The PDK used here is IHP SG13G2 with a modified .lib file: the timing, capacitance and power values were changed, while the .lef, .gds and wire RC files are unchanged. All results below are for the modified .lib, and differ from what the original PDK gives.

### config.mk
export PLATFORM = ihp-sg13g2
export DESIGN_NAME = imem_loader
export DESIGN_NICKNAME = d
export VERILOG_FILES = /design/src/rtl/imem_loader.sv
export SDC_FILE = /design/constraint.sdc
export NUM_CORES = 1
export LEC_CHECK = 0
export BUFFER_PORTS_ARGS = -buffer_cell sg13g2_buf_2
export CAP_MARGIN = 5
export CELL_PAD_IN_SITES_DETAIL_PLACEMENT = 1
export CELL_PAD_IN_SITES_GLOBAL_PLACEMENT = 2
export CORE_MARGIN = 18
export CORE_UTILIZATION = 35
export DETAILED_ROUTE_END_ITERATION = 8
export GPL_TIMING_DRIVEN = 0
export LIB_FILES = /design/modified/sg13g2_stdcell_typ_1p20V_25C.lib
export PLACE_DENSITY = 0.87
export SLEW_MARGIN = 20
export SYNTH_ARGS = -nofsm -noshare
export SYNTH_HDL_FRONTEND = slang
export SYNTH_SLANG_ARGS = --single-unit
### constraint.sdc
create_clock -name clk -period 1.9 [get_ports clk]
set_input_delay 0.285 -clock clk [delete_from_list [all_inputs] [get_ports clk]]
set_output_delay 0.285 -clock clk [all_outputs]
set_load 0.01 [all_outputs]
### src/rtl/imem_loader.sv
// Byte-stream boot loader: parses a little-endian word count and words, writes them to instruction memory.
// Write strobe follows the 4th byte of each word by one cycle; all outputs registered; in_ready drops in FLUSH/DONE/ERR.
module imem_loader #(
  parameter logic [31:0] BASE_ADDR = 32'h0000_0000,
  parameter int          MAX_WORDS = 64
) (
  input  logic        clk,
  input  logic        clr,
  input  logic        in_valid,
  input  logic [7:0]  in_data,
  output logic        in_ready,
  input  logic        restart,
  output logic        wr_en,
  output logic [31:0] wr_addr,
  output logic [31:0] wr_data,
  output logic        cpu_clrn,
  output logic        done,
  output logic        err,
  output logic [15:0] words_loaded
);

  typedef enum logic [2:0] {LEN0, LEN1, DATA, FLUSH, DONE, ERR} state_t;

  localparam logic [15:0] MAX_W = 16'(MAX_WORDS);

  state_t      state_q, state_d;
  logic [15:0] n_q, n_d;
  logic [1:0]  byte_idx_q, byte_idx_d;
  logic [15:0] word_idx_q, word_idx_d;
  logic [31:0] asm_q, asm_d;
  logic        wr_en_q, wr_en_d;
  logic [31:0] wr_addr_q, wr_addr_d;
  logic [31:0] wr_data_q, wr_data_d;
  logic [15:0] words_q, words_d;
  logic        in_ready_q, in_ready_d;
  logic        done_q, done_d;
  logic        err_q, err_d;
  logic        cpu_clrn_q, cpu_clrn_d;
  logic        accept;
  logic [15:0] n_full;

  assign accept = in_valid && in_ready_q;
  assign n_full = {in_data, n_q[7:0]};

  always_comb begin
    state_d    = state_q;
    n_d        = n_q;
    byte_idx_d = byte_idx_q;
    word_idx_d = word_idx_q;
    asm_d      = asm_q;
    wr_en_d    = 1'b0;
    wr_addr_d  = wr_addr_q;
    wr_data_d  = wr_data_q;
    words_d    = words_q;

    case (state_q)
      LEN0: if (accept) begin
        n_d     = {8'h00, in_data};
        state_d = LEN1;
      end
      LEN1: if (accept) begin
        n_d        = n_full;
        byte_idx_d = 2'd0;
        word_idx_d = 16'd0;
        if (n_full == 16'd0)      state_d = DONE;
        else if (n_full > MAX_W)  state_d = ERR;
        else                      state_d = DATA;
      end
      DATA: if (accept) begin
        case (byte_idx_q)
          2'd0:    asm_d[7:0]   = in_data;
          2'd1:    asm_d[15:8]  = in_data;
          2'd2:    asm_d[23:16] = in_data;
          default: asm_d[31:24] = in_data;
        endcase
        if (byte_idx_q == 2'd3) begin
          wr_en_d    = 1'b1;
          wr_data_d  = {in_data, asm_q[23:0]};
          wr_addr_d  = BASE_ADDR + {14'd0, word_idx_q, 2'b00};
          words_d    = words_q + 16'd1;
          byte_idx_d = 2'd0;
          if (word_idx_q == n_q - 16'd1) state_d = FLUSH;
          else                           word_idx_d = word_idx_q + 16'd1;
        end else begin
          byte_idx_d = byte_idx_q + 2'd1;
        end
      end
      FLUSH: state_d = DONE;
      DONE, ERR: if (restart) begin
        state_d    = LEN0;
        words_d    = 16'd0;
        byte_idx_d = 2'd0;
        word_idx_d = 16'd0;
      end
      default: state_d = LEN0;
    endcase

    // Status flags are decoded from the next state so they register in step with it.
    in_ready_d = (state_d == LEN0) || (state_d == LEN1) || (state_d == DATA);
    done_d     = (state_d == DONE);
    cpu_clrn_d = (state_d == DONE);
    err_d      = (state_d == ERR);
  end

  always_ff @(posedge clk) begin
    if (clr) begin
      state_q    <= LEN0;
      n_q        <= 16'd0;
      byte_idx_q <= 2'd0;
      word_idx_q <= 16'd0;
      asm_q      <= 32'd0;
      wr_en_q    <= 1'b0;
      wr_addr_q  <= 32'd0;
      wr_data_q  <= 32'd0;
      words_q    <= 16'd0;
      in_ready_q <= 1'b1;
      done_q     <= 1'b0;
      err_q      <= 1'b0;
      cpu_clrn_q <= 1'b0;
    end else begin
      state_q    <= state_d;
      n_q        <= n_d;
      byte_idx_q <= byte_idx_d;
      word_idx_q <= word_idx_d;
      asm_q      <= asm_d;
      wr_en_q    <= wr_en_d;
      wr_addr_q  <= wr_addr_d;
      wr_data_q  <= wr_data_d;
      words_q    <= words_d;
      in_ready_q <= in_ready_d;
      done_q     <= done_d;
      err_q      <= err_d;
      cpu_clrn_q <= cpu_clrn_d;
    end
  end

  assign in_ready     = in_ready_q;
  assign wr_en        = wr_en_q;
  assign wr_addr      = wr_addr_q;
  assign wr_data      = wr_data_q;
  assign cpu_clrn     = cpu_clrn_q;
  assign done         = done_q;
  assign err          = err_q;
  assign words_loaded = words_q;

endmodule

### ihp-sg13g2_excerpts/config.mk
# Excerpt of ihp-sg13g2/config.mk
# The design's config.mk overrides what is set with ?=.
export DONT_USE_CELLS += \
sg13g2_lgcp_1 \
sg13g2_sighold \
sg13g2_slgcp_1 \
sg13g2_dfrbp_2
export CORE_MARGIN ?= 17.5
export PLACE_DENSITY ?= 0.65
export MIN_ROUTING_LAYER    ?= Metal2
export MAX_ROUTING_LAYER    ?= Metal5
### ihp-sg13g2_excerpts/tech.lef
# Excerpt of ihp-sg13g2/lef/sg13g2_tech.lef
LAYER Metal1
  TYPE ROUTING ;
  DIRECTION HORIZONTAL ;
  PITCH 0.42 ;
  WIDTH 0.16 ;
END Metal1
LAYER Metal2
  TYPE ROUTING ;
  DIRECTION VERTICAL ;
  PITCH 0.48 ;
  WIDTH 0.20 ;
END Metal2
LAYER Metal3
  TYPE ROUTING ;
  DIRECTION HORIZONTAL ;
  PITCH 0.42 ;
  WIDTH 0.20 ;
END Metal3
LAYER Metal4
  TYPE ROUTING ;
  DIRECTION VERTICAL ;
  PITCH 0.48 ;
  WIDTH 0.20 ;
END Metal4
LAYER Metal5
  TYPE ROUTING ;
  DIRECTION HORIZONTAL ;
  PITCH 0.42 ;
  WIDTH 0.20 ;
END Metal5
# Excerpt of ihp-sg13g2/lef/sg13g2_stdcell.lef
SITE CoreSite
  CLASS CORE ;
  SIZE 0.48 BY 3.78 ;
END CoreSite
### ihp-sg13g2_excerpts/setRC.tcl
# Excerpt of ihp-sg13g2/setRC.tcl
# kohm/um and pF/um, for estimates until the routed wires are extracted.
set_layer_rc -layer Metal2 -resistance 2.53519E-03 -capacitance 1.69121E-04
set_layer_rc -layer Metal3 -resistance 1.54329E-03 -capacitance 1.82832E-04
set_layer_rc -layer Metal4 -resistance 6.31424E-04 -capacitance 1.66454E-04
set_layer_rc -layer Metal5 -resistance 6.84051E-04 -capacitance 8.57431E-05
set_wire_rc -signal -resistance 2.07259E-03 -capacitance 1.73072E-04
set_wire_rc -clock -resistance 2.48603E-03 -capacitance 1.44812E-04
### ihp-sg13g2_excerpts/modified/cells.lib
/* Modified .lib (not the original IHP SG13G2 values) */
/* An excerpt, not the whole library; the values are the modified ones that the flow read. It holds,
   for a selection of cell families, the type with the most total area after synthesis of the first
   run. Some cells of the worst setup path after layout of the first run are included. Some of that
   path's arcs have their delay table, with only the index points near the path's slews and loads.
   Where several tables fit an arc's edges, the slowest sets its delay; tables that set no delay on
   this path are left out. Further tables are examples, with their first few index points only.
   Everything else is left out. */
/* /design/modified/sg13g2_stdcell_typ_1p20V_25C.lib (modified) */
library (sg13g2_stdcell_typ_1p20V_25C) {
  delay_model : table_lookup;
  capacitive_load_unit (1,pf);
  leakage_power_unit : "1pW";
  time_unit : "1ns";
  voltage_unit : "1V";
  nom_voltage : 1.2;
  power_lut_template (POWER_7x7ds1) {
    variable_1 : input_transition_time;
    variable_2 : total_output_net_capacitance;
  }
  lu_table_template (TIMING_DELAY_7x7ds1) {
    variable_1 : input_net_transition;
    variable_2 : total_output_net_capacitance;
  }
  power_lut_template (passive_POWER_7x1ds1) {
    variable_1 : input_transition_time;
  }
  cell (sg13g2_a21oi_1) {
    area : 9.072;
    cell_leakage_power : 80.1339;
    pin (Y) {
      direction : "output";
      function : "!((A1*A2)+B1)";
      internal_power () {
        related_pin : "B1";
        rise_power (POWER_7x7ds1) {
          index_1 ("0.0186, 0.0966, 0.174");
          index_2 ("0.001, 0.0234, 0.039");
          values ( \
            "0.0035497, 0.00425793, 0.0041926", \
            "0.00345561, 0.00386402, 0.00394004", \
            "0.00369936, 0.00374285, 0.00383703" \
          );
        }
      }
    }
    pin (A1) {
      direction : "input";
      capacitance : 0.00397837;
      rise_capacitance : 0.00394141;
      fall_capacitance : 0.00401533;
    }
    pin (A2) {
      direction : "input";
      capacitance : 0.00402533;
      rise_capacitance : 0.00408648;
      fall_capacitance : 0.00396417;
    }
    pin (B1) {
      direction : "input";
      capacitance : 0.00379934;
      rise_capacitance : 0.00389242;
      fall_capacitance : 0.00370628;
    }
  }
  cell (sg13g2_a221oi_1) {
    area : 14.5152;
    pin (Y) {
      direction : "output";
      function : "!((A1*A2)+(B1*B2)+C1)";
      timing () {
        related_pin : "B2";
        timing_sense : negative_unate;
        timing_type : combinational;
        when : "(A1 * !A2 * B1 * !C1)";
        cell_rise (TIMING_DELAY_7x7ds1) {
          index_1 ("0.0186, 0.0966, 0.174");
          index_2 ("0.001, 0.0234");
          values ( \
            "0.0708418, 0.202554", \
            "0.0899362, 0.222809", \
            "0.103943, 0.240465" \
          );
        }
      }
    }
    pin (A1) {
      direction : "input";
      capacitance : 0.00391585;
      rise_capacitance : 0.00388245;
      fall_capacitance : 0.00394924;
    }
    pin (A2) {
      direction : "input";
      capacitance : 0.00396326;
      rise_capacitance : 0.004027;
      fall_capacitance : 0.00389953;
    }
    pin (B1) {
      direction : "input";
      capacitance : 0.00386038;
      rise_capacitance : 0.0038494;
      fall_capacitance : 0.00387136;
    }
    pin (B2) {
      direction : "input";
      capacitance : 0.00398718;
      rise_capacitance : 0.00407253;
      fall_capacitance : 0.00390184;
    }
    pin (C1) {
      direction : "input";
      capacitance : 0.00376979;
      rise_capacitance : 0.00387205;
      fall_capacitance : 0.00366753;
    }
  }
  cell (sg13g2_and2_1) {
    area : 9.072;
    cell_leakage_power : 70.1811;
    pin (X) {
      direction : "output";
      function : "(A*B)";
    }
    pin (A) {
      direction : "input";
      capacitance : 0.00292394;
      rise_capacitance : 0.00292603;
      fall_capacitance : 0.00292185;
    }
    pin (B) {
      direction : "input";
      capacitance : 0.00291654;
      rise_capacitance : 0.00297792;
      fall_capacitance : 0.00285515;
    }
  }
  cell (sg13g2_and3_1) {
    area : 12.7008;
    pin (X) {
      direction : "output";
      function : "(A*B*C)";
      timing () {
        related_pin : "C";
        timing_sense : positive_unate;
        timing_type : combinational;
        cell_rise (TIMING_DELAY_7x7ds1) {
          index_1 ("0.174, 0.3294");
          index_2 ("0.001, 0.0234");
          values ( \
            "0.154307, 0.23255", \
            "0.186325, 0.267586" \
          );
        }
      }
    }
    pin (A) {
      direction : "input";
      capacitance : 0.00291608;
      rise_capacitance : 0.00290789;
      fall_capacitance : 0.00292425;
    }
    pin (B) {
      direction : "input";
      capacitance : 0.00289157;
      rise_capacitance : 0.00294001;
      fall_capacitance : 0.00284313;
    }
    pin (C) {
      direction : "input";
      capacitance : 0.00290085;
      rise_capacitance : 0.0029631;
      fall_capacitance : 0.0028386;
    }
  }
  cell (sg13g2_buf_1) {
    area : 7.2576;
    cell_leakage_power : 87.1504;
    pin (X) {
      direction : "output";
      function : "A";
    }
    pin (A) {
      direction : "input";
      capacitance : 0.00205968;
      rise_capacitance : 0.00208638;
      fall_capacitance : 0.00203299;
    }
  }
  cell (sg13g2_buf_4) {
    area : 14.5152;
    pin (X) {
      direction : "output";
      function : "A";
      timing () {
        related_pin : "A";
        timing_sense : positive_unate;
        timing_type : combinational;
        cell_fall (TIMING_DELAY_7x7ds1) {
          index_1 ("0.0966, 0.174");
          index_2 ("0.001, 0.0936, 0.156");
          values ( \
            "0.0768807, 0.127092, 0.154481", \
            "0.0958843, 0.147702, 0.175066" \
          );
        }
      }
    }
    pin (A) {
      direction : "input";
      capacitance : 0.00336896;
      rise_capacitance : 0.00351187;
      fall_capacitance : 0.00322605;
    }
  }
  cell (sg13g2_dfrbpq_1) {
    area : 48.9888;
    cell_leakage_power : 464.57;
    pin (Q) {
      direction : "output";
      function : "IQ";
      timing () {
        related_pin : "CLK";
        timing_sense : non_unate;
        timing_type : rising_edge;
        cell_fall (TIMING_DELAY_7x7ds1) {
          index_1 ("0.0186, 0.0966");
          index_2 ("0.001, 0.0234");
          values ( \
            "0.0879424, 0.119197", \
            "0.10938, 0.140706" \
          );
        }
      }
    }
    pin (CLK) {
      direction : "input";
      capacitance : 0.00254811;
      rise_capacitance : 0.0027318;
      fall_capacitance : 0.00233379;
      internal_power () {
        rise_power (passive_POWER_7x1ds1) {
          index_1 ("0.0186, 0.0966");
          values ( \
            "0.0164597, 0.0158841" \
          );
        }
      }
    }
    pin (D) {
      direction : "input";
      capacitance : 0.00130605;
      rise_capacitance : 0.00129677;
      fall_capacitance : 0.00131534;
    }
    pin (RESET_B) {
      direction : "input";
      capacitance : 0.00467973;
      rise_capacitance : 0.00468886;
      fall_capacitance : 0.00467211;
    }
    ff (IQ,IQN) {
      clear : "RESET_B'";
      clocked_on : "CLK";
      next_state : "D";
    }
  }
  cell (sg13g2_inv_1) {
    area : 5.4432;
    cell_leakage_power : 32.1316;
    pin (Y) {
      direction : "output";
      function : "!(A)";
      timing () {
        related_pin : "A";
        timing_sense : negative_unate;
        timing_type : combinational;
        cell_rise (TIMING_DELAY_7x7ds1) {
          index_1 ("0.0186, 0.0966");
          index_2 ("0.001, 0.0234");
          values ( \
            "0.0213873, 0.0882928", \
            "0.0414267, 0.132474" \
          );
        }
      }
    }
    pin (A) {
      direction : "input";
      capacitance : 0.00349829;
      rise_capacitance : 0.00356142;
      fall_capacitance : 0.00343517;
    }
  }
  cell (sg13g2_mux2_1) {
    area : 18.144;
    cell_leakage_power : 221.705;
    pin (X) {
      direction : "output";
      function : "(!S*A0)+(S*A1)";
      timing () {
        related_pin : "S";
        timing_sense : negative_unate;
        timing_type : combinational;
        when : "(A0 * !A1)";
        cell_fall (TIMING_DELAY_7x7ds1) {
          index_1 ("0.0186, 0.0966, 0.174, 0.3294");
          index_2 ("0.001, 0.0234");
          values ( \
            "0.0914806, 0.135091", \
            "0.113515, 0.157078", \
            "0.127556, 0.171041", \
            "0.147696, 0.191244" \
          );
        }
      }
    }
    pin (A0) {
      direction : "input";
      capacitance : 0.0035313;
      rise_capacitance : 0.00358522;
      fall_capacitance : 0.00347736;
    }
    pin (A1) {
      direction : "input";
      capacitance : 0.00366345;
      rise_capacitance : 0.00371716;
      fall_capacitance : 0.00360975;
    }
    pin (S) {
      direction : "input";
      capacitance : 0.00641389;
      rise_capacitance : 0.00647267;
      fall_capacitance : 0.00635512;
    }
  }
  cell (sg13g2_nand2_1) {
    area : 7.2576;
    cell_leakage_power : 44.6851;
    pin (Y) {
      direction : "output";
      function : "!(A*B)";
      internal_power () {
        related_pin : "B";
        rise_power (POWER_7x7ds1) {
          index_1 ("0.0186, 0.0966");
          index_2 ("0.001, 0.0234, 0.039");
          values ( \
            "0.00239769, 0.00257904, 0.0025487", \
            "0.00221017, 0.00241171, 0.0024181" \
          );
        }
      }
    }
    pin (A) {
      direction : "input";
      capacitance : 0.00317452;
      rise_capacitance : 0.0032204;
      fall_capacitance : 0.00312864;
    }
    pin (B) {
      direction : "input";
      capacitance : 0.00327593;
      rise_capacitance : 0.00340563;
      fall_capacitance : 0.00314622;
    }
  }
  cell (sg13g2_nand3_1) {
    area : 9.072;
    pin (Y) {
      direction : "output";
      function : "!(A*B*C)";
      timing () {
        related_pin : "B";
        timing_sense : negative_unate;
        timing_type : combinational;
        cell_rise (TIMING_DELAY_7x7ds1) {
          index_1 ("0.0186, 0.0966, 0.174");
          index_2 ("0.001, 0.0234, 0.039");
          values ( \
            "0.0174269, 0.0549262, 0.080489", \
            "0.0336577, 0.0804896, 0.106743", \
            "0.0425569, 0.101129, 0.130133" \
          );
        }
      }
    }
    pin (A) {
      direction : "input";
      capacitance : 0.00316775;
      rise_capacitance : 0.00320731;
      fall_capacitance : 0.00312818;
    }
    pin (B) {
      direction : "input";
      capacitance : 0.00331044;
      rise_capacitance : 0.0034264;
      fall_capacitance : 0.00319448;
    }
    pin (C) {
      direction : "input";
      capacitance : 0.00327709;
      rise_capacitance : 0.00341028;
      fall_capacitance : 0.0031439;
    }
  }
  cell (sg13g2_nor2_1) {
    area : 7.2576;
    cell_leakage_power : 58.8757;
    pin (Y) {
      direction : "output";
      function : "!(A+B)";
    }
    pin (A) {
      direction : "input";
      capacitance : 0.00310149;
      rise_capacitance : 0.00307242;
      fall_capacitance : 0.00313056;
    }
    pin (B) {
      direction : "input";
      capacitance : 0.00297744;
      rise_capacitance : 0.00305263;
      fall_capacitance : 0.00290225;
    }
  }
  cell (sg13g2_nor4_1) {
    area : 10.8864;
    pin (Y) {
      direction : "output";
      function : "!(A+B+C+D)";
      timing () {
        related_pin : "A";
        timing_sense : negative_unate;
        timing_type : combinational;
        cell_rise (TIMING_DELAY_7x7ds1) {
          index_1 ("0.0186, 0.0966");
          index_2 ("0.001, 0.0234");
          values ( \
            "0.110076, 0.363472", \
            "0.134103, 0.388239" \
          );
        }
      }
    }
    pin (A) {
      direction : "input";
      capacitance : 0.00304648;
      rise_capacitance : 0.00301145;
      fall_capacitance : 0.00308151;
    }
    pin (B) {
      direction : "input";
      capacitance : 0.00306306;
      rise_capacitance : 0.00305375;
      fall_capacitance : 0.00307236;
    }
    pin (C) {
      direction : "input";
      capacitance : 0.00303178;
      rise_capacitance : 0.00304589;
      fall_capacitance : 0.00301765;
    }
    pin (D) {
      direction : "input";
      capacitance : 0.00288924;
      rise_capacitance : 0.00298295;
      fall_capacitance : 0.00279554;
    }
  }
  cell (sg13g2_o21ai_1) {
    area : 9.072;
    cell_leakage_power : 106.378;
    pin (Y) {
      direction : "output";
      function : "!((A1+A2)*B1)";
      timing () {
        related_pin : "A1";
        timing_sense : negative_unate;
        timing_type : combinational;
        cell_rise (TIMING_DELAY_7x7ds1) {
          index_1 ("0.0186, 0.0966, 0.174");
          index_2 ("0.001, 0.0234");
          values ( \
            "0.046789, 0.156539", \
            "0.0667438, 0.179222", \
            "0.0797188, 0.198635" \
          );
        }
      }
    }
    pin (A1) {
      direction : "input";
      capacitance : 0.00370871;
      rise_capacitance : 0.0038106;
      fall_capacitance : 0.00360681;
    }
    pin (A2) {
      direction : "input";
      capacitance : 0.00367466;
      rise_capacitance : 0.00388029;
      fall_capacitance : 0.00346903;
    }
    pin (B1) {
      direction : "input";
      capacitance : 0.00353059;
      rise_capacitance : 0.00362958;
      fall_capacitance : 0.0034316;
    }
  }
  cell (sg13g2_or4_1) {
    area : 14.5152;
    cell_leakage_power : 119.145;
    pin (X) {
      direction : "output";
      function : "(A+B+C+D)";
      timing () {
        related_pin : "A";
        timing_sense : positive_unate;
        timing_type : combinational;
        cell_rise (TIMING_DELAY_7x7ds1) {
          index_1 ("0.0186, 0.0966, 0.174");
          index_2 ("0.001, 0.0234, 0.039");
          values ( \
            "0.039179, 0.0795708, 0.105198", \
            "0.0641654, 0.104468, 0.130104", \
            "0.0814314, 0.122451, 0.147993" \
          );
        }
      }
    }
    pin (A) {
      direction : "input";
      capacitance : 0.00227731;
      rise_capacitance : 0.0022889;
      fall_capacitance : 0.00226572;
    }
    pin (B) {
      direction : "input";
      capacitance : 0.00219749;
      rise_capacitance : 0.00222838;
      fall_capacitance : 0.00216661;
    }
    pin (C) {
      direction : "input";
      capacitance : 0.00216866;
      rise_capacitance : 0.00221353;
      fall_capacitance : 0.00212381;
    }
    pin (D) {
      direction : "input";
      capacitance : 0.00209642;
      rise_capacitance : 0.00218818;
      fall_capacitance : 0.00200465;
    }
  }
  cell (sg13g2_tiehi) {
    area : 7.2576;
    cell_leakage_power : 29.6137;
    pin (L_HI) {
      direction : "output";
      function : "1";
    }
  }
  cell (sg13g2_xnor2_1) {
    area : 14.5152;
    cell_leakage_power : 128.546;
    pin (Y) {
      direction : "output";
      function : "!(A^B)";
      timing () {
        related_pin : "A";
        timing_sense : non_unate;
        timing_type : combinational;
        cell_rise (TIMING_DELAY_7x7ds1) {
          index_1 ("0.0186, 0.0966, 0.174");
          index_2 ("0.001, 0.0234, 0.039");
          values ( \
            "0.0353575, 0.12117, 0.179626", \
            "0.0532596, 0.142079, 0.200771", \
            "0.0643807, 0.160139, 0.219338" \
          );
        }
      }
    }
    pin (A) {
      direction : "input";
      capacitance : 0.00668993;
      rise_capacitance : 0.00672943;
      fall_capacitance : 0.00665043;
    }
    pin (B) {
      direction : "input";
      capacitance : 0.00605509;
      rise_capacitance : 0.00608044;
      fall_capacitance : 0.00602974;
    }
  }
}
# results with the modified .lib
The excerpt's cells in the synthesized netlist of the first run:

Instances and area
* dfrbpq_1: number 129, total area 6319.6 um^2
* nand2_1: number 196, total area 1422.5 um^2
* a21oi_1: number 110, total area 997.9 um^2
* buf_1: number 70, total area 508.0 um^2
* nand3_1: number 36, total area 326.6 um^2
* mux2_1: number 17, total area 308.4 um^2
* nor2_1: number 38, total area 275.8 um^2
* xnor2_1: number 16, total area 232.2 um^2
* and2_1: number 15, total area 136.1 um^2
* a221oi_1: number 7, total area 101.6 um^2
* o21ai_1: number 10, total area 90.7 um^2
* nor4_1: number 7, total area 76.2 um^2
* buf_4: number 5, total area 72.6 um^2
* or4_1: number 5, total area 72.6 um^2
* and3_1: number 5, total area 63.5 um^2
* inv_1: number 10, total area 54.4 um^2
* tiehi: number 1, total area 7.3 um^2
* types not in the excerpt (20): number 114, total area 1433.3 um^2
* all cells: number 791, total area 12499.3 um^2

Slew, load and delay along the final worst setup path of the first run:

Loads are pin plus wire capacitance. Wire resistance can move a delay away from a plain table lookup.

* path type: flip-flop to flip-flop
* launch clock arrival: 0.2612 ns

Arcs
* dfrbpq_1: timing arc CLK -> Q, edges rise -> fall, wire delay to the input 0.0000 ns, input transition 0.0188 ns, output load 0.0028 pF, arc delay 0.0906 ns, arrival at the output 0.3518 ns
* buf_2: timing arc A -> X, edges fall -> fall, wire delay to the input 0.0000 ns, input transition 0.0111 ns, output load 0.0366 pF, arc delay 0.0804 ns, arrival at the output 0.4322 ns
* nor4_1: timing arc A -> Y, edges fall -> rise, wire delay to the input 0.0009 ns, input transition 0.0524 ns, output load 0.0155 pF, arc delay 0.2849 ns, arrival at the output 0.7180 ns
* and3_1: timing arc C -> X, edges rise -> rise, wire delay to the input 0.0002 ns, input transition 0.2913 ns, output load 0.0230 pF, arc delay 0.2576 ns, arrival at the output 0.9757 ns
* mux2_1: timing arc S -> X, edges rise -> fall, wire delay to the input 0.0002 ns, input transition 0.1107 ns, output load 0.0070 pF, arc delay 0.1277 ns, arrival at the output 1.1036 ns
* a221oi_1: timing arc B2 -> Y, edges fall -> rise, wire delay to the input 0.0001 ns, input transition 0.0299 ns, output load 0.0044 pF, arc delay 0.0934 ns, arrival at the output 1.1971 ns
* nand4_1: timing arc C -> Y, edges rise -> fall, wire delay to the input 0.0000 ns, input transition 0.0807 ns, output load 0.0091 pF, arc delay 0.0975 ns, arrival at the output 1.2946 ns
* buf_8: timing arc A -> X, edges fall -> fall, wire delay to the input 0.0001 ns, input transition 0.0787 ns, output load 0.0175 pF, arc delay 0.0751 ns, arrival at the output 1.3697 ns
* buf_1: timing arc A -> X, edges fall -> fall, wire delay to the input 0.0002 ns, input transition 0.0185 ns, output load 0.0459 pF, arc delay 0.1212 ns, arrival at the output 1.4912 ns
* buf_4: timing arc A -> X, edges fall -> fall, wire delay to the input 0.0004 ns, input transition 0.1128 ns, output load 0.0175 pF, arc delay 0.0898 ns, arrival at the output 1.5814 ns
* buf_1: timing arc A -> X, edges fall -> fall, wire delay to the input 0.0002 ns, input transition 0.0237 ns, output load 0.0619 pF, arc delay 0.1500 ns, arrival at the output 1.7315 ns
* nand3_1: timing arc B -> Y, edges fall -> rise, wire delay to the input 0.0003 ns, input transition 0.1506 ns, output load 0.0111 pF, arc delay 0.0645 ns, arrival at the output 1.7964 ns
* mux2_1: timing arc S -> X, edges rise -> fall, wire delay to the input 0.0001 ns, input transition 0.0484 ns, output load 0.0053 pF, arc delay 0.1083 ns, arrival at the output 1.9048 ns
* a21oi_1: timing arc A2 -> Y, edges fall -> rise, wire delay to the input 0.0000 ns, input transition 0.0269 ns, output load 0.0035 pF, arc delay 0.0481 ns, arrival at the output 1.9529 ns

* arrival: 1.9529 ns
* data required time: 2.0889 ns
* path slack: 0.1360 ns

# results with the modified .lib
==> impl_metrics.py, run 1 <==
metrics = {
    "layout": {
        "antennaDiodeCount": 0,
        "nets": 1110,
        "syn_to_final_growth_pct": 28.0,
        "fillerInstances": 2460,
        "layout-drive-gt1-share_pct": 14.2,
        "fin_area_sq_mm": 0.0160,
        "multi_input_area_sq_mm": 0.00514,
        "seqCellArea_sq_mm": 0.00632,
    },
    "setup_path": {
        "cp_max_fo": 8,
        "crit_path_start": "n_q[7]",
        "end_kind": "register",
        "reg2regPathDepth": 13,
        "critPathLaunchType": "register",
        "cp.required_ns": 2.09,
        "r2r_start": "n_q[7]",
        "r2r_end": "word_idx_q[2]",
        "rrSetupSlack_ns": 0.14,
        "critPathKind": "reg -> reg",
        "cp_data_arrival_time_ns": 1.95,
    },
    "drt": {
        "wl_per_cell_microns": 26.4,
        "vias_per_cell": 5.44,
        "drt_wl_total_mm": 29.0,
        "postRouteAntennaNets": 0,
        "drt_iter0_drc": 253,
        "vias": 5969,
        "drt_first_pass_iters": 4,
        "drc": 0,
    },
    "floorplan": {
        "die-area_sq_mm": 0.0506,
        "start_util_pct": 35.8,
        "core_area_sq_mm": 0.0349,
        "die_x_microns": 225,
        "die_height_microns": 225,
        "nWellTaps": 0,
        "ios": 97,
        "std_cell_rows": 49,
    },
    "sta": {
        "drv_fanout": 1,
        "worst-slew-pin-transition_ns": 0.567,
        "period_share_pct": 92.8,
        "holdWs_ns": 0.166,
        "slew_headroom_pct": 77.4,
        "setup_tns_ns": 0,
        "rsz0062_at_grt": "no",
        "setup_slack_ns": 0.136,
        "min_period_ns": 1.76,
        "setup_viol": 0,
        "final_max_slew_viol_count": 0,
        "fmax_ghz": 0.567,
        "fin_skew_ns": 0.00646,
        "hold_viol": 0,
    },
    "clock_network": {
        "clk_pin_slew_ns": 0.02,
        "postCtsHoldBufs": 0,
        "cts-buffers-inserted": 49,
        "clock_latency_ns": 0.26,
        "cts_tree": "done",
        "post-cts-setup-buffers": 0,
        "cts.htree.levels": 5,
        "clock_path_buffers": 3,
        "clock_sinks": 129,
        "clockRootBuffer": "buf_8",
    },
    "worst_hold_path": {
        "worstHoldStart": "asm_q[3]",
        "hold_path_depth": 2,
        "hold-path-endpoint": "wr_data[3]",
        "hp-class": "reg -> reg",
    },
    "outcome": {
        "status": "complete, but fails checks",
        "violations": "max-fanout violations",
    },
    "yosys": {
        "ys_top_cells_by_area": "dfrbpq_1, nand2_1, a21oi_1",
        "synth_seq_cells": 129,
        "synth_top_area_share_pct": 50.6,
        "avgSynthCellArea_sq_um": 15.8,
        "yosys.area.top_type": "dfrbpq_1",
        "synth_cells": 791,
        "yosys_warnings": 1,
        "yosys-top-cells-count": "nand2_1, dfrbpq_1, a21oi_1",
        "yosysMostFrequentCell": "nand2_1",
        "seq_area_frac_synth_pct": 50.6,
        "ys.flop_type": "dfrbpq_1",
        "synth.distinct_cells": 37,
        "syn-cell-area_sq_mm": 0.0125,
    },
    "pwr": {
        "pwr-share-comb_pct": 3.6,
        "p_sw_w": 0.00120,
        "leakagePower_nw": 653,
        "powerDensity_mw_per_mm2": 577,
        "power.internal_w": 0.00804,
        "seqPwrFrac_pct": 60.1,
        "irDropWorstVdd_mv": 13.3,
        "sw_frac_of_total_pct": 13.0,
        "p_clk_share_pct": 36.4,
    },
    "placement": {
        "pre_cts_slack_ns": 0.0458,
        "place_area_sq_mm": 0.0145,
        "gp_congestion": 0.511,
        "dp_hpwl_mm": 22.0,
        "port_buffers": 71,
    },
    "flow_run": {
        "maxCapViolations": 0,
    },
    "global_route": {
        "grt_use_total_pct": 7.70,
        "grt_pass1_wl_mm": 44.9,
        "antenna_found_initial": 0,
        "grt_pass1_vias": 6391,
        "grt_max_degree": 17,
        "grt-ovfl-total": 0,
    },
}
==> layout by cell type (no fill, tap or decap), drive strengths merged, types with 17 or more instances in the layout <==
master | Yosys | routed
buf | 97 | 260
nand2b | 17 | 17
tiehi | 1 | 129
dfrbpq | 129 | 129
mux2 | 17 | 17
nor2 | 38 | 38
nand3 | 36 | 36
nand2 | 197 | 197
a21oi | 111 | 111
==> per-stage QoR <==
step / instances / total power (W) / util, %
final: 1097 / 0.00924 / 45.8
after global routing: 1097 / 0.00947 / 45.8
after CTS: 1097 / 0.00927 / 45.8
after detailed placement: 1047 / 0.00590 / 41.5
after floorplan: 934 / 0.00581 / -
after global placement: 1005 / 0.00589 / 40.6
==> repair_timing <==
item | CTS | global route
endpoints found under the setup margin | 0 | 16
gates resized for setup | 0 | 1
hold endpoints to repair | 0 | 0
==> routing by layer <==
layer / GRT usage [%] / vias to the layer above / routed length, microns
Metal2: 19.5 / 2695 / 15900
Metal1: - / 3194 / -
Metal4: 0.121 / 4 / 447
Metal3: 12.0 / 76 / 12600
Metal5: 0 / - / 11
==> power by group through the flow <==
stage	registers [W]	logic [W]	clock network [W]
floorplan	0.00558	0.000234	0
global placement	0.00558	0.000306	0
detailed placement	0.00558	0.000322	0
CTS	0.00555	0.000324	0.00340
global route	0.00555	0.000368	0.00355
finish	0.00555	0.000329	0.00336
==> worst max-delay path: stages, from the launching register on <==
cell and delay, ns:
dfrbpq_1 0.09, buf_2 0.08, nor4_1 0.28, and3_1 0.26
mux2_1 0.13, a221oi_1 0.09, nand4_1 0.10, buf_8 0.08
buf_1 0.12, buf_4 0.09, buf_1 0.15, nand3_1 0.06
mux2_1 0.11, a21oi_1 0.05
==> area by class of cell <==
class	instances	area share, %
plain buffers	97	6.10
clock buffers	50	9.46
inverters	10	0.340
multi-input cells	553	32.1
flip-flops and latches	129	39.5
tie cells	145	6.58
repair buffers	113	5.93
==> flip-flops by register name, summed over array words and instances, names as in the netlist, 2 cells and up <==
signal	count
wr_data	32
n_q	16
words_loaded	16
asm_q	24
byte_idx_q	2
word_idx_q	16
state_q	3
wr_addr	16
==> worst max path at each step <==
stage                     slack, ns  depth (start not counted)             end
after CTS                      0.04                         14     wr_data[29]
final                          0.14                         13   word_idx_q[2]
after global placement         0.18                         11     wr_data[21]
after global routing           0.07                         14     wr_data[27]
after floorplan                0.62                          9  word_idx_q[14]
after detailed placement       0.05                         14     wr_data[25]
==> kinds of logic (layout without fill, tap and decap cells) <==
family / Yosys count / in the layout / share of synthesized area, %
simple gates: 376 / 376 / 25.4
compound gates: 132 / 132 / 10.0
flops: 129 / 129 / 50.6
buf+inv: 107 / 270 / 8.25
xor+xnor: 28 / 28 / 3.25
mux: 17 / 17 / 2.47
other cells: 2 / 145 / 0.116
Power figures use the tool's default switching activity.
==> run 2: changes to the inputs <==
--- a/config.mk
+++ b/config.mk
@@ -7,7 +7,7 @@
 export LEC_CHECK = 0
 export BUFFER_PORTS_ARGS = -buffer_cell sg13g2_buf_2
 export CAP_MARGIN = 5
-export CELL_PAD_IN_SITES_DETAIL_PLACEMENT = 1
+export CELL_PAD_IN_SITES_DETAIL_PLACEMENT = 0
 export CELL_PAD_IN_SITES_GLOBAL_PLACEMENT = 2
 export CORE_MARGIN = 18
 export CORE_UTILIZATION = 35
# results with the modified .lib
==> impl_metrics.py, run 2 (synthesis gave the netlist of run 1 again) <==
metrics = {
    "outcome": {
        "status": "complete, but fails checks",
        "violations": "max-fanout violations",
    },
    "placement": {
        "place_inst": 1047,
        "dp_hpwl_mm": 20.4,
        "gp_congestion": 0.511,
        "port_buffers": 71,
    },
    "clock_network": {
        "postCtsHoldBufs": 0,
        "cts-buffers-inserted": 49,
        "cts_resized": 0,
        "cts.htree.levels": 5,
        "cts_tree": "done",
        "post-cts-setup-buffers": 0,
        "clock_path_buffers": 3,
        "clock_sinks": 129,
        "clk_pin_slew_ns": 0.02,
        "clockRootBuffer": "buf_8",
        "clock_latency_ns": 0.26,
    },
    "floorplan": {
        "die_x_microns": 225,
        "ios": 97,
        "nWellTaps": 0,
        "die-area_sq_mm": 0.0506,
        "die_height_microns": 225,
        "start_util_pct": 35.8,
        "core_area_sq_mm": 0.0349,
        "std_cell_rows": 49,
    },
    "worst_hold_path": {
        "worstHoldStart": "asm_q[5]",
        "hp-class": "reg -> reg",
        "hold_path_depth": 2,
        "hold-path-endpoint": "wr_data[5]",
    },
    "layout": {
        "syn_to_final_growth_pct": 28.0,
        "largest_reg_flops": 32,
        "post-route-util_pct": 45.8,
        "layout_common_cells": "nand2_1, dfrbpq_1, tiehi",
        "final_common_cell": "nand2_1",
        "final_cells": 1097,
        "nets": 1110,
        "fillerInstances": 2121,
        "seqCellArea_sq_mm": 0.00632,
        "multi_input_area_sq_mm": 0.00514,
        "layout-drive-gt1-share_pct": 14.2,
        "antennaDiodeCount": 0,
    },
    "pwr": {
        "sw_frac_of_total_pct": 12.8,
        "seqPwrFrac_pct": 60.2,
        "powerDensity_mw_per_mm2": 576,
        "power_w": 0.00922,
        "leakagePower_nw": 702,
        "p_clk_share_pct": 36.3,
        "power.internal_w": 0.00804,
        "irDropWorstVdd_mv": 23.2,
        "pwr-share-comb_pct": 3.5,
        "p_sw_w": 0.00118,
    },
    "setup_path": {
        "critPathTopFamily": "simple AND/OR/NAND/NOR gates",
        "cp.required_ns": 2.09,
        "critPathLaunchType": "register",
        "r2r_end": "word_idx_q[2]",
        "r2r_start": "n_q[7]",
        "crit_chain": "buf_2, nor4_1, and3_1, mux2_1, a221oi_1, nand4_1, buf_8, buf_1, buf_4, buf_1, nand3_1, mux2_1, a21oi_1",
        "end_kind": "register",
        "rrSetupSlack_ns": 0.18,
        "cp_data_arrival_time_ns": 1.91,
        "worst-path-buf-inv": 5,
        "cpPeakStageDelay_ns": 0.29,
        "cp_max_fo": 8,
        "reg2regPathDepth": 13,
        "slowest_stage": "nor4_1",
        "critPathKind": "reg -> reg",
    },
    "sta": {
        "hold_viol": 0,
        "min_period_ns": 1.72,
        "worst-slew-pin-transition_ns": 0.526,
        "period_share_pct": 90.5,
        "setup_viol": 0,
        "fin_skew_ns": 0.00594,
        "drv_fanout": 1,
        "rsz0062_at_grt": "no",
        "final_max_slew_viol_count": 0,
        "fmax_ghz": 0.582,
        "setup_tns_ns": 0,
        "slew_headroom_pct": 79.0,
    },
    "global_route": {
        "grt_pass1_vias": 6152,
        "grt-ovfl-total": 0,
        "antenna_found_initial": 0,
        "grt_pass1_wl_mm": 42.3,
        "grt_max_degree": 17,
        "grt_use_total_pct": 7.25,
    },
    "flow_run": {
        "maxCapViolations": 0,
    },
    "drt": {
        "drt_wl_total_mm": 27.0,
        "postRouteAntennaNets": 0,
        "vias_per_cell": 5.32,
        "drc": 0,
        "vias": 5840,
        "drt_iter0_drc": 242,
        "drt_first_pass_iters": 4,
        "wl_per_cell_microns": 24.6,
    },
}
==> run 2: cell counts in the layout (fill, tap and decap cells not counted) <==
Identical to the previous run, type by type.
==> run 2: area by class of cell <==
| type | instances | share of cell area, % |
|---|---|---|
| flip-flops and latches | 129 | 39.5 |
| multi-input cells | 553 | 32.1 |
| clock buffers | 50 | 9.46 |
| tie cells | 145 | 6.58 |
| plain buffers | 97 | 6.10 |
| repair buffers | 113 | 5.93 |
| inverters | 10 | 0.340 |
==> run 2: metrics by stage <==
stage	hold WS [ns]	cell area, sq um	setup slack (ns)
floorplan	0.156	13500	0.615
global placement	0.162	14200	0.177
detailed placement	0.163	14500	0.0833
CTS	0.163	16000	0.0967
global route	0.170	16000	0.0921
finish	0.164	16000	0.181
==> run 2: power by group through the flow <==
stage | Sequential (W) | Clock (W) | Combinational (W)
2_1_floorplan | 0.00558 | 0 | 0.000234
3_3_place_gp | 0.00558 | 0 | 0.000306
3_5_place_dp | 0.00558 | 0 | 0.000318
4_1_cts | 0.00555 | 0.00339 | 0.000319
5_1_grt | 0.00555 | 0.00353 | 0.000361
6_report | 0.00555 | 0.00335 | 0.000322
==> run 2: tightest hold or removal path, delay by kind of cell (launching register included) <==
| family | cells | cell delay (ns) |
|---|---|---|
| flops | 1 | 0.10 |
| compound gates | 1 | 0.03 |
| simple gates | 1 | 0.02 |
==> run 2: per-layer routing <==
metal	up-vias	wire, microns	share of wire (%)	GRT usage (%)
Metal5	-	0	0	0
Metal2	2556	13900	52	17.7
Metal4	0	839	3.1	0
Metal1	3200	-	-	-
Metal3	84	12200	45	11.9
==> run 2: how the worst max path moves through the flow <==
stage                       start        endpoint  slack, ns  cells past startpoint
finish                     n_q[7]   word_idx_q[2]       0.18                     13
global route               n_q[7]   word_idx_q[2]       0.09                     13
CTS                    state_q[0]     wr_data[26]        0.1                     14
detailed placement     state_q[0]     wr_data[26]       0.08                     14
global placement       state_q[0]     wr_data[21]       0.18                     11
floorplan           word_idx_q[3]  word_idx_q[14]       0.62                      9
==> run 3: changes to the inputs <==
--- a/config.mk
+++ b/config.mk
@@ -5,16 +5,17 @@
 export SDC_FILE = /design/constraint.sdc
 export NUM_CORES = 1
 export LEC_CHECK = 0
+export ABC_AREA = 1
 export BUFFER_PORTS_ARGS = -buffer_cell sg13g2_buf_2
 export CAP_MARGIN = 5
 export CELL_PAD_IN_SITES_DETAIL_PLACEMENT = 0
 export CELL_PAD_IN_SITES_GLOBAL_PLACEMENT = 2
 export CORE_MARGIN = 18
-export CORE_UTILIZATION = 35
+export CORE_UTILIZATION = 34
 export DETAILED_ROUTE_END_ITERATION = 8
 export GPL_TIMING_DRIVEN = 0
 export LIB_FILES = /design/modified/sg13g2_stdcell_typ_1p20V_25C.lib
-export PLACE_DENSITY = 0.87
+export PLACE_DENSITY = 0.89
 export SLEW_MARGIN = 20
 export SYNTH_ARGS = -nofsm -noshare
 export SYNTH_HDL_FRONTEND = slang
==> constraint.sdc (replaced) <==
create_clock -name clk -period 1.5 [get_ports clk]
set_input_delay 0.225 -clock clk [delete_from_list [all_inputs] [get_ports clk]]
set_output_delay 0.225 -clock clk [all_outputs]
set_load 0.01 [all_outputs]
# results with the modified .lib
==> impl_metrics.py, run 3 <==
metrics = {
    "outcome": {
        "status": "complete, but fails checks",
        "violations": "max-fanout violations",
    },
    "setup_path": {
        "cpPeakStageDelay_ns": 0.12,
        "critPathKind": "reg -> reg",
        "cpMostUsedCell": "buf_1",
        "cp_max_fo": 8,
        "critPathTopFamily": "buffers and inverters",
        "crit_chain": "inv_4, nand2_2, inv_2, nand2_2, buf_8, buf_8, o21ai_1, nand2_2, inv_4, nand3_1, nor2_2, nand2_2, nor2_2, nand2_2, nor2_2, buf_1, buf_1, buf_1, buf_1, buf_1, buf_1, inv_1, a21oi_1",
        "critPathLaunchType": "register",
        "cp.required_ns": 1.69,
        "end_kind": "register",
        "slowest_stage": "dfrbpq_2",
        "cp_data_arrival_time_ns": 1.63,
        "worst-path-buf-inv": 12,
    },
    "pwr": {
        "p_clk_share_pct": 34.9,
        "powerDensity_mw_per_mm2": 758,
        "sw_frac_of_total_pct": 14.0,
        "irDropWorstVdd_mv": 13.5,
        "power.internal_w": 0.0104,
        "pwr-share-comb_pct": 6.0,
        "seqPwrFrac_pct": 59.1,
        "power_w": 0.0121,
        "p_sw_w": 0.00170,
        "leakagePower_nw": 694,
    },
    "sta": {
        "slew_headroom_pct": 88.6,
        "period_share_pct": 95.8,
        "worst-slew-pin-transition_ns": 0.285,
        "drv_fanout": 1,
        "min_period_ns": 1.44,
        "fin_skew_ns": 0.0168,
        "fmax_ghz": 0.696,
        "holdWs_ns": 0.125,
        "final_max_slew_viol_count": 0,
        "setup_viol": 0,
        "hold_viol": 0,
        "rsz0062_at_grt": "yes",
    },
    "yosys": {
        "synth_compound_area_share_pct": 17.4,
        "avgSynthCellArea_sq_um": 15.2,
        "synth_xor_area_share_pct": 1.57,
        "synth_top_area_share_pct": 52.5,
        "synth_seq_cells": 129,
        "yosys.area.top_type": "dfrbpq_1",
        "syn-cell-area_sq_mm": 0.0120,
        "synth_cells": 792,
        "yosysMostFrequentCell": "dfrbpq_1",
        "ys.flop_type": "dfrbpq_1",
        "ys_top_cells_by_area": "dfrbpq_1, a21oi_1, o21ai_1",
        "synth.mux.area_fraction_pct": 0,
        "seq_area_frac_synth_pct": 52.5,
        "synth_comb_area_leader": "simple AND/OR/NAND/NOR gates",
        "yosys_warnings": 1,
        "yosys.area_share.simple_pct": 18.6,
        "synth.distinct_cells": 30,
        "yosys-top-cells-count": "dfrbpq_1, a21oi_1, nand2_1",
    },
    "placement": {
        "dp_hpwl_mm": 21.1,
        "gp_congestion": 0.488,
        "port_buffers": 80,
    },
    "floorplan": {
        "die_height_microns": 224,
        "die-area_sq_mm": 0.0503,
        "die_x_microns": 224,
        "start_util_pct": 34.6,
        "ios": 97,
        "core_area_sq_mm": 0.0348,
        "nWellTaps": 0,
        "std_cell_rows": 49,
    },
    "layout": {
        "syn_to_final_growth_pct": 33.0,
        "seqCellArea_sq_mm": 0.00632,
        "layout-drive-gt1-share_pct": 19.1,
        "nets": 1149,
        "post-route-util_pct": 46.1,
        "largest_reg_flops": 32,
        "fillerInstances": 2147,
        "layout_common_cells": "tiehi, dfrbpq_1, a21oi_1",
        "final_common_cell": "tiehi",
        "antennaDiodeCount": 0,
        "multi_input_area_sq_mm": 0.00454,
    },
    "global_route": {
        "grt_max_degree": 17,
        "grt_pass1_wl_mm": 42.0,
        "grt_use_total_pct": 7.29,
        "grt_pass1_vias": 6118,
        "antenna_found_initial": 0,
        "grt-ovfl-total": 0,
    },
    "flow_run": {
        "maxCapViolations": 0,
    },
    "clock_network": {
        "clock_sinks": 129,
        "clockRootBuffer": "buf_8",
        "cts-buffers-inserted": 49,
        "clk_pin_slew_ns": 0.02,
        "cts_tree": "done",
        "clock_latency_ns": 0.27,
        "cts.htree.levels": 5,
        "clock_path_buffers": 3,
    },
    "drt": {
        "vias": 5874,
        "wl_per_cell_microns": 24.2,
        "vias_per_cell": 5.17,
        "postRouteAntennaNets": 0,
        "wl_metal3_mm": 12.7,
        "wl_metal2_mm": 14.2,
        "wl_metal4_microns": 524,
        "drt_wl_total_mm": 27.5,
        "drc": 0,
        "drt_iter0_drc": 194,
        "drt_first_pass_iters": 4,
        "routed.top_layer": "Metal4",
    },
    "worst_hold_path": {
        "hp-class": "in -> reg",
    },
}
run 3: worst register-to-register path, stage by stage, from the launching register on:
cell and delay, ns:
dfrbpq_2 0.12, inv_4 0.03, nand2_2 0.03, inv_2 0.03, nand2_2 0.03, buf_8 0.06, buf_8 0.06, o21ai_1 0.08
nand2_2 0.07, inv_4 0.04, nand3_1 0.09, nor2_2 0.09, nand2_2 0.04, nor2_2 0.08, nand2_2 0.04, nor2_2 0.09
buf_1 0.07, buf_1 0.04, buf_1 0.04, buf_1 0.04, buf_1 0.05, buf_1 0.06, inv_1 0.04, a21oi_1 0.04
run 3: repair_timing:
item / in CTS / in global routing
endpoints found under the setup margin: 54 / 38
setup buffers: 6 / 29
gates resized for setup: 11 / 23
hold buffers: 0 / 0
cloned: 0 / 0
pin swaps: 1 / 17
run 3: routing by layer:
metal	vias to the layer above	global-route usage [%]
Metal5	-	0
Metal4	0	0
Metal3	74	12.5
Metal2	2585	17.1
Metal1	3215	-
run 3: layout make-up:
type	count	area share [%]
Buffer	61	3.70
Clock buffer	50	9.45
Inverter	107	3.78
Multi-Input combinational cell	492	28.4
Sequential cell	129	39.5
Tie cell	145	6.57
Timing Repair Buffer	152	8.64
run 3: power by group through the flow:
stage | registers [W] | clock network (W) | logic [W]
3_3_place_gp | 0.00720 | 0 | 0.000661
6_report | 0.00717 | 0.00424 | 0.000732
3_5_place_dp | 0.00720 | 0 | 0.000687
2_1_floorplan | 0.00719 | 0 | 0.000527
5_1_grt | 0.00717 | 0.00450 | 0.000817
4_1_cts | 0.00716 | 0.00430 | 0.000706
run 3: final timing paths:
kind | start | end | slack [ns] | cells past startpoint
max | state_q[2] | words_loaded[7] | 0.06 | 23
min | in_data[1] | n_q[9] | 0.13 | 3
max reg2reg | state_q[2] | words_loaded[7] | 0.06 | 23
min reg2reg | asm_q[11] | wr_data[11] | 0.18 | 2
run 3: logic make-up after synthesis:
family / after synthesis
AND/OR/NAND/NOR: 258
AO/OA/AOI/OAI: 221
buffers and inverters: 169
flip-flops: 129
XOR/XNOR: 13
other: 2
run 3: per-stage QoR:
step,worst slack [ns],setup TNS [ns],area [sq um],std cells
2_1_floorplan,0.258,0,13100,935
5_1_grt,-0.0383,-0.0885,16000,1136
3_3_place_gp,-0.105,-1.16,13800,1015
3_5_place_dp,-0.283,-9.28,14100,1052
4_1_cts,0.00771,0,15700,1108
6_report,0.0629,0,16000,1136
